===== config.mk =====
export PLATFORM = ihp-sg13g2
export DESIGN_NAME = register_pipe_elastic
export DESIGN_NICKNAME = d
export VERILOG_FILES = /design/src/rtl/register_pipe_elastic.sv
export SDC_FILE = /design/constraint.sdc
export NUM_CORES = 1
export LEC_CHECK = 0
export BUFFER_PORTS_ARGS = -buffer_cell sg13g2_buf_4
export CORE_ASPECT_RATIO = 1.2
export CORE_UTILIZATION = 32
export CTS_BUF_LIST = sg13g2_buf_8
export DETAILED_ROUTE_END_ITERATION = 8
export SYNTH_ARGS = -nofsm -noshare
export SYNTH_HDL_FRONTEND = slang
export SYNTH_SLANG_ARGS = --single-unit

===== constraint.sdc =====
create_clock -name clock -period 1.8 [get_ports clock]
set_input_delay 0.27 -clock clock [delete_from_list [all_inputs] [get_ports clock]]
set_output_delay 0.27 -clock clock [all_outputs]
set_load 0.1 [all_outputs]

===== src/rtl/register_pipe_elastic.sv =====
// rtl/register_pipe_elastic.sv - elastic valid/ready register pipeline; optional occupancy counter via REGISTER_PIPE_ELASTIC_OCCUPANCY_EN
module register_pipe_elastic #(
    parameter int                    WORD_WIDTH  = 8,
    parameter int                    PIPE_DEPTH  = 4,
    parameter logic [WORD_WIDTH-1:0] RESET_VALUE = '0,
    parameter int                    COUNT_WIDTH = 4
) (
    input  logic                   clock,
    input  logic                   clear_n,
    input  logic                   flush,
    input  logic [WORD_WIDTH-1:0]  in_data,
    input  logic                   in_valid,
    output logic                   in_ready,
    output logic [WORD_WIDTH-1:0]  out_data,
    output logic                   out_valid,
    input  logic                   out_ready,
    output logic [COUNT_WIDTH-1:0] occupancy
);

    // Refuse to build a pipeline with no stages or a counter too narrow for a full pipe.
    generate
        if (PIPE_DEPTH < 1) begin : g_bad_depth
            $error("register_pipe_elastic: PIPE_DEPTH must be at least 1");
        end
        if ((64'd1 << COUNT_WIDTH) <= 64'(PIPE_DEPTH)) begin : g_bad_count
            $error("register_pipe_elastic: COUNT_WIDTH too narrow for PIPE_DEPTH");
        end
    endgenerate

    logic [PIPE_DEPTH-1:0][WORD_WIDTH-1:0] data_q;
    logic [PIPE_DEPTH-1:0][WORD_WIDTH-1:0] data_d;
    logic [PIPE_DEPTH-1:0]                 valid_q;
    logic [PIPE_DEPTH-1:0]                 valid_d;
    logic [PIPE_DEPTH-1:0]                 ready;
    logic                                  ready_acc;
    logic                                  up_valid;
    logic [WORD_WIDTH-1:0]                 up_data;

    // Ready chain: a stage can load if it, or any stage after it, is empty, or the sink takes a word.
    // This is a deliberate combinational path from out_ready through every stage to in_ready.
    always_comb begin
        ready_acc = out_ready;
        ready     = '0;
        for (int k = PIPE_DEPTH - 1; k >= 0; k--) begin
            ready_acc = ~valid_q[k] | ready_acc;
            ready[k]  = ready_acc;
        end
    end

    // Next state: each ready stage takes its upstream neighbour; flush empties everything and wins.
    always_comb begin
        valid_d  = valid_q;
        data_d   = data_q;
        up_valid = in_valid;
        up_data  = in_data;
        for (int k = 0; k < PIPE_DEPTH; k++) begin
            if (ready[k]) begin
                valid_d[k] = up_valid;
                data_d[k]  = up_data;
            end
            up_valid = valid_q[k];
            up_data  = data_q[k];
        end
        if (flush) begin
            valid_d = '0;
            data_d  = {PIPE_DEPTH{RESET_VALUE}};
        end
    end

    // Stage registers, cleared asynchronously so the output drops without waiting for a clock.
    always_ff @(posedge clock or negedge clear_n) begin
        if (!clear_n) begin
            valid_q <= '0;
            data_q  <= {PIPE_DEPTH{RESET_VALUE}};
        end else begin
            valid_q <= valid_d;
            data_q  <= data_d;
        end
    end

    assign in_ready  = ready[0];
    assign out_valid = valid_q[PIPE_DEPTH-1];
    assign out_data  = data_q[PIPE_DEPTH-1];

`ifdef REGISTER_PIPE_ELASTIC_OCCUPANCY_EN
    logic [COUNT_WIDTH-1:0] count_q;
    logic [COUNT_WIDTH-1:0] count_d;
    logic                   in_fire;
    logic                   out_fire;

    // Occupancy moves only when exactly one side of the pipe completes a handshake.
    always_comb begin
        in_fire  = in_valid & in_ready;
        out_fire = out_valid & out_ready;
        count_d  = count_q;
        if (flush) begin
            count_d = '0;
        end else if (in_fire && !out_fire) begin
            count_d = count_q + COUNT_WIDTH'(1);
        end else if (out_fire && !in_fire) begin
            count_d = count_q - COUNT_WIDTH'(1);
        end
    end

    // Occupancy register.
    always_ff @(posedge clock or negedge clear_n) begin
        if (!clear_n) begin
            count_q <= '0;
        end else begin
            count_q <= count_d;
        end
    end

    assign occupancy = count_q;
`else
    assign occupancy = '0;
`endif

endmodule


==> run_results.csv, run 1 <==
group,metric,value,unit
finish,final_cells,196,
floorplanning,num_rows,27,
finish,insertedDiodeCount,0,
synth,synthFlopType,"dfrbpq_1",
clocking,holdBufCountCts,0,
floorplanning,fp.coreArea,9060,um2
floorplanning,start_util,33.7,%
finish,drive_above_1_share,16.3,%
clocking,cts_tree,"done",
floorplanning,ios,27,
floorplanning,tap_cells,0,
synth,ys_seq_elements,36,
synth,synth.distinct_cells,19,
clocking,cts_made_buffers,9,
drt,drtIter0Drc,57,
drt,firstDrtPassIters,4,
drt,antenna_left,0,
clocking,root_buffer,"buf_8",
placed_design,dpl_cell_area,3290,um2
global_route,antenna_found_initial,0,
timing,fanout_violations,0,
placed_design,place_congestion,0.466,
synth,synth_common_cells,"dfrbpq_1, nor2b_1, a21oi_1, nand2_1, mux2_1",
timing,rsz0062_at_grt,"no",
placed_design,dp_cells,183,
global_route,grt_max_degree,9,
floorplanning,dieArea,17600,um2
clocking,clk_path_buf_depth,2,
power,p_leak,0.366,uW
synth,yosysSeqAreaShare,57.8,%
global_route,grt_usage,3.68,%
job,cap_violations,0,
finish,nNetsFinal,207,
synth,synth_warnings,1,
placed_design,hpwlAfterDp,3.22,mm
timing,tightest_slew,0.313,ns
clocking,cts_setup_buffers,0,
timing,max-slew-margin-rel,87.5,%
critical_path,path_buf_inv,2,
synth,syn_inst,164,
drt,drt-total-wl,4.19,mm
synth,syn_area_per_cell,18.6,um2
critical_path,crit_family,"simple AND/OR/NAND/NOR gates",
global_route,grt_pass1_vias,1256,
drt,routed_via_density,5.59,
critical_path,end_kind,"output port",
critical_path,cpMaxStageDelayCell,"dfrbpq_1",
placed_design,io_buffers,22,
synth,synth_top_area_share,57.8,%
drt,avgRoutedWirePerCell,21.4,um
placed_design,place_ws,0.624,ns
critical_path,crit_type,"register to output port",
clocking,clk_latency,0.17,ns
clocking,htreeDepth,3,
finish,syn2layout_area_growth,15.3,%
timing,fmax,863,MHz
power,power_density,511,nW/um2
synth,yosys.cell_count.top_type,"dfrbpq_1",
timing,setup_viol,0,
timing,finalSetupTns,0,ns
critical_path,cpPeakStageDelay,0.20,ns
clocking,cts_resized,0,
critical_path,start_kind,"register",
floorplanning,dieHeight,142,um
synth,netlist_area,3050,um2
timing,timing.final.crit_share,64.4,%
clocking,clock_sinks,36,
critical_path,required,1.53,ns
synth,yosys.area.top_type,"dfrbpq_1",
critical_path,cp_cell_sequence,"nor2b_2 -> and3_1 -> inv_1 -> buf_4",
timing,timing_hold_violations_final,0,
timing,skew,0.00206,ns
timing,slew_violations,0,
finish,finish.instance_area,3520,um2
finish,final_util,38.8,%
status,status,"finished, final reports clean",
critical_path,worstPathArrival,0.89,ns
floorplanning,die_x,124,um
drt,vias,1096,
power,ir_drop,1.87,mV
critical_path,cp_max_fo,6,
synth,synth.area.top_cells,"dfrbpq_1, mux2_1, nor2b_1",
finish,fillCellCount,570,
drt,drc,0,
timing,fin_ws,0.641,ns
timing,layout_min_cycle_time,1.16,ns
global_route,grt_pass1_wl,7.04,mm
min_path,hold_path_class,"primary input to register",
clocking,clkTransAtPathRegs,0.03,ns
global_route,gr-total-overflow,0,
==> where the power goes <==
| group | internal, uW | switching, uW |
|---|---|---|
| Clock | 373 | 207 |
| Combinational | 40.0 | 58.7 |
| Sequential | 1110 | 8.07 |
==> path summary, 6_finish.rpt <==
check / from / endpoint / slack (ns) / cells past startpoint
min reg2reg: out_data[4]$_DFFE_PN0P_ / out_data[4]$_DFFE_PN0P_ / 0.29 / 2
max in group asynchronous: clear_n / out_data[3]$_DFFE_PN0P_ / 1.04 / 3
min: flush / valid_q[0]$_DFFE_PN0P_ / 0.26 / 2
min in group asynchronous: clear_n / data_q[2]$_DFFE_PN0P_ / 0.28 / 1
max: valid_q[3]$_DFFE_PN0P_ / in_ready / 0.64 / 4
max reg2reg: valid_q[3]$_DFFE_PN0P_ / data_q[16]$_DFFE_PN0P_ / 0.67 / 4
==> cells by family (layout without fill, tap and decap cells) <==
group / Yosys count / count (layout) / share of synthesized area (%)
AND/OR/NAND/NOR: 55 / 55 / 15.6
buffers and inverters: 28 / 57 / 8.56
multiplexers: 16 / 16 / 9.51
other: 1 / 4 / 0.238
flip-flops: 36 / 36 / 57.8
AO/OA/AOI/OAI: 28 / 28 / 8.32
==> metal layers <==
| metal | wire (um) | GRT usage, % | up-vias |
|---|---|---|---|
| Metal5 | 0 | 0 | - |
| Metal4 | 41 | 0 | 0 |
| Metal3 | 1970 | 6.48 | 4 |
| Metal2 | 2180 | 8.48 | 477 |
| Metal1 | - | - | 615 |
==> worst reg2reg max path: stages (launching register included) <==
cell      delay, ns
dfrbpq_1       0.20
nor2b_2        0.17
nand3b_1       0.30
buf_1          0.19
mux2_1         0.15
==> stage by stage <==
step	hold slack, ns	power, uW
floorplan	0.261	1190
global placement	0.288	1230
detailed placement	0.290	1230
CTS	0.258	1820
global route	0.261	1860
finish	0.260	1800
==> state kept, by name, indices dropped and copies added (netlist names) <==
name,cells
data_q,24
out_data,8
valid_q,4
==> placed cells by master, fill, tap and decap left out <==
cell	n
dfrbpq_1	36
nor2b_1	24
buf_4	22
a21oi_1	19
buf_1	18
nand2_1	17
mux2_1	16
o21ai_1	9
buf_8	9
inv_1	8
nand3_1	8
tielo	4
nor2b_2	1
and2_1	1
and3_1	1
nand3b_1	1
nand2b_1	1
nor2_1	1
==> cell type report <==
| cell class | count | area, um2 | area share [%] |
|---|---|---|---|
| flip-flops and latches | 36 | 1760 | 50.1 |
| inverters | 4 | 21.8 | 0.619 |
| repair buffers | 40 | 450 | 12.8 |
| clock inverters | 4 | 21.8 | 0.619 |
| clock buffers | 9 | 212 | 6.03 |
| multi-input cells | 99 | 1020 | 29.0 |
| tie cells | 4 | 29.0 | 0.825 |
Note: power is estimated with default switching activity, not from simulation.
==> run 2: changes to the inputs <==
Clock period 1.8 ns to 1.1 ns, I/O delays scaled along.
==> run_results.csv, run 2 (synthesis gave the netlist of run 1 again) <==
group,metric,value,unit
power,power_density,820,nW/um2
finish,largest_reg_flops,24,
finish,syn2layout_area_growth,17.9,%
timing,timing.final.crit_share,93.7,%
job,cap_violations,0,
drt,drt-total-wl,4.14,mm
clocking,clkTransAtPathRegs,0.03,ns
timing,tightest_slew,0.233,ns
finish,final_common_cell,"dfrbpq_1",
drt,firstDrtPassIters,4,
timing,fmax,970,MHz
drt,drc,0,
timing,max-slew-margin-rel,90.7,%
clocking,cts_tree,"done",
critical_path,cp_max_fo,8,
drt,drtIter0Drc,62,
status,status,"finished, final reports clean",
drt,wl_metal3,1.87,mm
placed_design,hpwlAfterDp,3.25,mm
floorplanning,dieArea,17600,um2
timing,setup_viol,0,
timing,slew_violations,0,
floorplanning,start_util,33.7,%
timing,fanout_violations,0,
drt,wl_metal2,2.26,mm
critical_path,required,0.94,ns
clocking,holdBufCountCts,0,
finish,final_cells,200,
clocking,clk_path_buf_depth,2,
global_route,grt_max_degree,9,
power,p_leak,0.362,uW
global_route,gr-total-overflow,0,
placed_design,place_ws,0.126,ns
floorplanning,ios,27,
global_route,antenna_found_initial,0,
timing,fin_ws,0.0690,ns
power,ir_drop,4.91,mV
critical_path,crit_type,"register to output port",
global_route,grt_usage,3.64,%
min_path,hold_path_class,"primary input to async pin",
finish,final_cell_mix,"dfrbpq_1, nor2b_1, buf_4",
clocking,root_buffer,"buf_8",
floorplanning,die_x,124,um
drt,antenna_left,0,
drt,wl_metal4,16,um
drt,routed_via_density,5.39,
drt,avgRoutedWirePerCell,20.7,um
clocking,clk_latency,0.17,ns
clocking,clock_sinks,36,
floorplanning,fp.coreArea,9060,um2
finish,largest_register,"data_q",
finish,fillCellCount,568,
critical_path,end_kind,"output port",
floorplanning,dieHeight,142,um
critical_path,worstPathArrival,0.87,ns
global_route,grt_pass1_vias,1192,
timing,rsz0062_at_grt,"no",
power,p_total,2950,uW
timing,layout_min_cycle_time,1.03,ns
timing,finalSetupTns,0,ns
finish,nNetsFinal,211,
finish,insertedDiodeCount,0,
critical_path,start_kind,"register",
timing,skew,0.00174,ns
placed_design,io_buffers,22,
global_route,grt_pass1_wl,6.95,mm
clocking,htreeDepth,3,
finish,drive_above_1_share,19.5,%
floorplanning,num_rows,27,
timing,timing_hold_violations_final,0,
clocking,cts_made_buffers,9,
placed_design,place_congestion,0.477,
placed_design,dp_cells,185,
floorplanning,tap_cells,0,
drt,vias,1077,
-- run 2: cell types whose count changed in the layout (fill, tap and decap cells not counted) --
cell / previous run / this run
buf_8: 9 / 12
inv_4: 0 / 1
and3_1: 1 / 0
buf_1: 18 / 19
and3_2: 0 / 1
buf_4: 22 / 21
dfrbpq_2: 0 / 2
dfrbpq_1: 36 / 34
inv_1: 8 / 7
buf_2: 0 / 1
-- run 2: critical path, stage by stage, from the launching register on --
cell	delay [ns]
dfrbpq_2	0.20
and2_1	0.11
and3_2	0.17
buf_8	0.10
inv_4	0.03
buf_8	0.10
-- run 2: per-stage QoR --
| stage | hold WS [ns] | cell area (um2) | util (%) |
|---|---|---|---|
| finish | 0.170 | 3600 | 39.7 |
| CTS | 0.165 | 3590 | 39.6 |
| global placement | 0.278 | 3330 | 36.8 |
| floorplan | 0.261 | 3080 | - |
| detailed placement | 0.278 | 3330 | 36.8 |
| global route | 0.161 | 3600 | 39.7 |
-- run 2: where the power goes --
group          internal [uW]  switching [uW]
clock network            610             343
logic                   70.1            97.8
registers               1820            12.4
total                   2500             454
-- run 2: worst paths after layout --
path	startpoint	endpoint	slack (ns)	cells past startpoint
min in group clock	in_valid	valid_q[0]$_DFFE_PN0P_	0.17	3
hold reg to reg	valid_q[0]$_DFFE_PN0P_	valid_q[1]$_DFFE_PN0P_	0.28	2
setup / recovery	valid_q[2]$_DFFE_PN0P_	in_ready	0.07	5
hold / removal	clear_n	out_data[6]$_DFFE_PN0P_	0.17	1
max in group asynchronous	clear_n	valid_q[3]$_DFFE_PN0P_	0.55	3
setup reg to reg	valid_q[3]$_DFFE_PN0P_	data_q[20]$_DFFE_PN0P_	0.09	5
-- run 2: layer usage --
layer / GRT usage [%] / vias to the layer above / share of wire (%)
Metal1: - / 626 / -
Metal2: 9.36 / 445 / 55
Metal5: 0 / - / 0
Metal3: 5.70 / 6 / 45
Metal4: 0 / 0 / 0.39
-- run 2: area by class of cell --
cell class / instances / area, um2 / area share (%)
flip-flops and latches: 36 / 1770 / 49.1
multi-input cells: 99 / 1020 / 28.4
repair buffers: 44 / 523 / 14.5
clock buffers: 9 / 212 / 5.89
tie cells: 4 / 29.0 / 0.806
inverters: 4 / 27.2 / 0.756
clock inverters: 4 / 21.8 / 0.605
-- run 2: what timing repair did --
item | CTS | global route
resized for setup | 3 | 1
setup buffers | 1 | 1
pin swaps | 0 | 1
setup endpoints to repair | 1 | 2
==> run 3: changes to the inputs <==
Settings changed: CORE_UTILIZATION 32 to 40.
==> run_results.csv, run 3 (synthesis gave the netlist of run 1 again) <==
group,metric,value,unit
critical_path,reg2reg_depth,5,
floorplanning,dieHeight,131,um
timing,fanout_violations,0,
min_path,hold_path_class,"primary input to register",
clocking,holdBufCountCts,0,
finish,largest_register,"data_q",
critical_path,required,0.94,ns
critical_path,startpoint,"valid_q[3]$_DFFE_PN0P_",
drt,avgRoutedWirePerCell,22.0,um
timing,skew,0.00314,ns
critical_path,cpMaxStageDelayCell,"dfrbpq_2",
power,p_leak,0.246,uW
drt,drc,0,
timing,layout_min_cycle_time,1.02,ns
clocking,clk_path_buf_depth,2,
timing,setup_viol,0,
global_route,gr-total-overflow,0,
timing,fmax,979,MHz
critical_path,cp_max_fo,6,
status,status,"finished, final reports clean",
global_route,antenna_found_initial,0,
clocking,clkTransAtPathRegs,0.03,ns
critical_path,path_common_cell,"buf_8",
critical_path,r2r_start,"valid_q[3]$_DFFE_PN0P_",
clocking,cts_made_buffers,9,
finish,insertedDiodeCount,0,
finish,final_util,50.0,%
finish,regArea,1770,um2
critical_path,cp_cell_sequence,"nor2b_2 -> and3_2 -> buf_8 -> inv_4 -> buf_8",
finish,final_common_cell,"dfrbpq_1",
clocking,htreeDepth,3,
placed_design,io_buffers,22,
finish,final_cell_mix,"dfrbpq_1, nor2b_1, buf_4",
drt,wl_metal4,33,um
critical_path,r2r_slack,0.09,ns
drt,routed_via_density,5.54,
finish,syn2layout_area_growth,17.7,%
floorplanning,die_x,115,um
finish,nNetsFinal,212,
timing,timing_hold_violations_final,0,
placed_design,dp_cells,186,
timing,finalSetupTns,0,ns
timing,timing.final.crit_share,92.8,%
finish,largest_reg_flops,24,
global_route,grt_usage,4.42,%
power,ir_drop,4.46,mV
finish,multi_input_area,1020,um2
drt,vias,1114,
power,power_density,820,nW/um2
critical_path,worstPathArrival,0.86,ns
critical_path,cp-endpoint,"in_ready",
timing,rsz0062_at_grt,"no",
placed_design,place_congestion,0.487,
global_route,grt_max_degree,9,
timing,max-slew-margin-rel,91.6,%
global_route,grt_pass1_vias,1214,
job,cap_violations,0,
drt,wl_metal3,1.99,mm
clocking,clock_sinks,36,
floorplanning,tap_cells,0,
finish,fillCellCount,414,
timing,tightest_slew,0.212,ns
critical_path,crit_type,"register to output port",
floorplanning,dieArea,15000,um2
timing,slew_violations,0,
floorplanning,fp.coreArea,7190,um2
critical_path,crit_family,"simple AND/OR/NAND/NOR gates",
drt,drt-total-wl,4.41,mm
floorplanning,start_util,42.5,%
power,p_total,2950,uW
floorplanning,num_rows,24,
global_route,grt_pass1_wl,7.32,mm
clocking,cts_tree,"done",
critical_path,worst-path-stages,5,
finish,drive_above_1_share,19.4,%
floorplanning,ios,27,
drt,antenna_left,0,
drt,firstDrtPassIters,4,
critical_path,start_kind,"register",
drt,drtIter0Drc,35,
placed_design,hpwlAfterDp,3.44,mm
critical_path,end_kind,"output port",
critical_path,reg2reg_to,"data_q[21]$_DFFE_PN0P_",
clocking,root_buffer,"buf_8",
clocking,clk_latency,0.17,ns
critical_path,cpPeakStageDelay,0.19,ns
critical_path,path_buf_inv,3,
drt,wl_metal2,2.39,mm
finish,final_cells,201,
run 3: changes by cell type in the layout (fill, tap and decap cells not counted):
cell      change
and2_1        -1
and2_2        +1
buf_1         +1
buf_2         +1
buf_8         -1
dfrbpq_1      +1
dfrbpq_2      -1
run 3: where the power goes:
| part | switching, uW | internal [uW] |
|---|---|---|
| clock | 340 | 610 |
| combinational | 98.3 | 67.2 |
| sequential | 13.6 | 1820 |
run 3: area by class of cell:
class / instances / area share [%]
tie: 4 / 0.808
multi-input combinational: 99 / 28.5
clock buffer: 9 / 5.91
inverter: 4 / 0.757
sequential: 36 / 49.1
timing repair buffer: 45 / 14.3
clock inverter: 4 / 0.606
run 3: routing by layer:
layer	part of all wire, %	vias up	GRT usage, %
Metal2	54	480	10.5
Metal1	-	628	-
Metal5	0	-	0
Metal3	45	6	7.43
Metal4	0.75	0	0
run 3: repair_timing:
action,in CTS,in global routing
gates resized for setup,2,1
pin swaps,1,1
endpoints found under the setup margin,1,1
setup buffers,1,1
run 3: how the worst min path moves through the flow:
stage | start | endpoint | slack [ns] | cells after the start
2_1_floorplan | clear_n | data_q[0]$_DFFE_PN0P_ | 0.26 | 0
3_3_place_gp | valid_q[0]$_DFFE_PN0P_ | valid_q[1]$_DFFE_PN0P_ | 0.28 | 2
3_5_place_dp | valid_q[0]$_DFFE_PN0P_ | valid_q[1]$_DFFE_PN0P_ | 0.29 | 2
4_1_cts | in_valid | valid_q[0]$_DFFE_PN0P_ | 0.18 | 3
5_1_grt | in_valid | valid_q[0]$_DFFE_PN0P_ | 0.18 | 3
6_report | in_valid | valid_q[0]$_DFFE_PN0P_ | 0.18 | 3
run 3: through the flow:
stage / instance area (um2) / hold slack, ns / setup WS, ns
after global placement: 3330 / 0.282 / 0.120
after floorplan: 3080 / 0.261 / 0.00355
after CTS: 3580 / 0.180 / 0.0130
after global routing: 3590 / 0.178 / 0.0168
after detailed placement: 3330 / 0.286 / 0.0846
final: 3590 / 0.181 / 0.0788
run 3: tightest hold or removal path: cells and delay by family:
family          cells  cell delay [ns]
compound gates      1             0.05
buf+inv             2             0.09
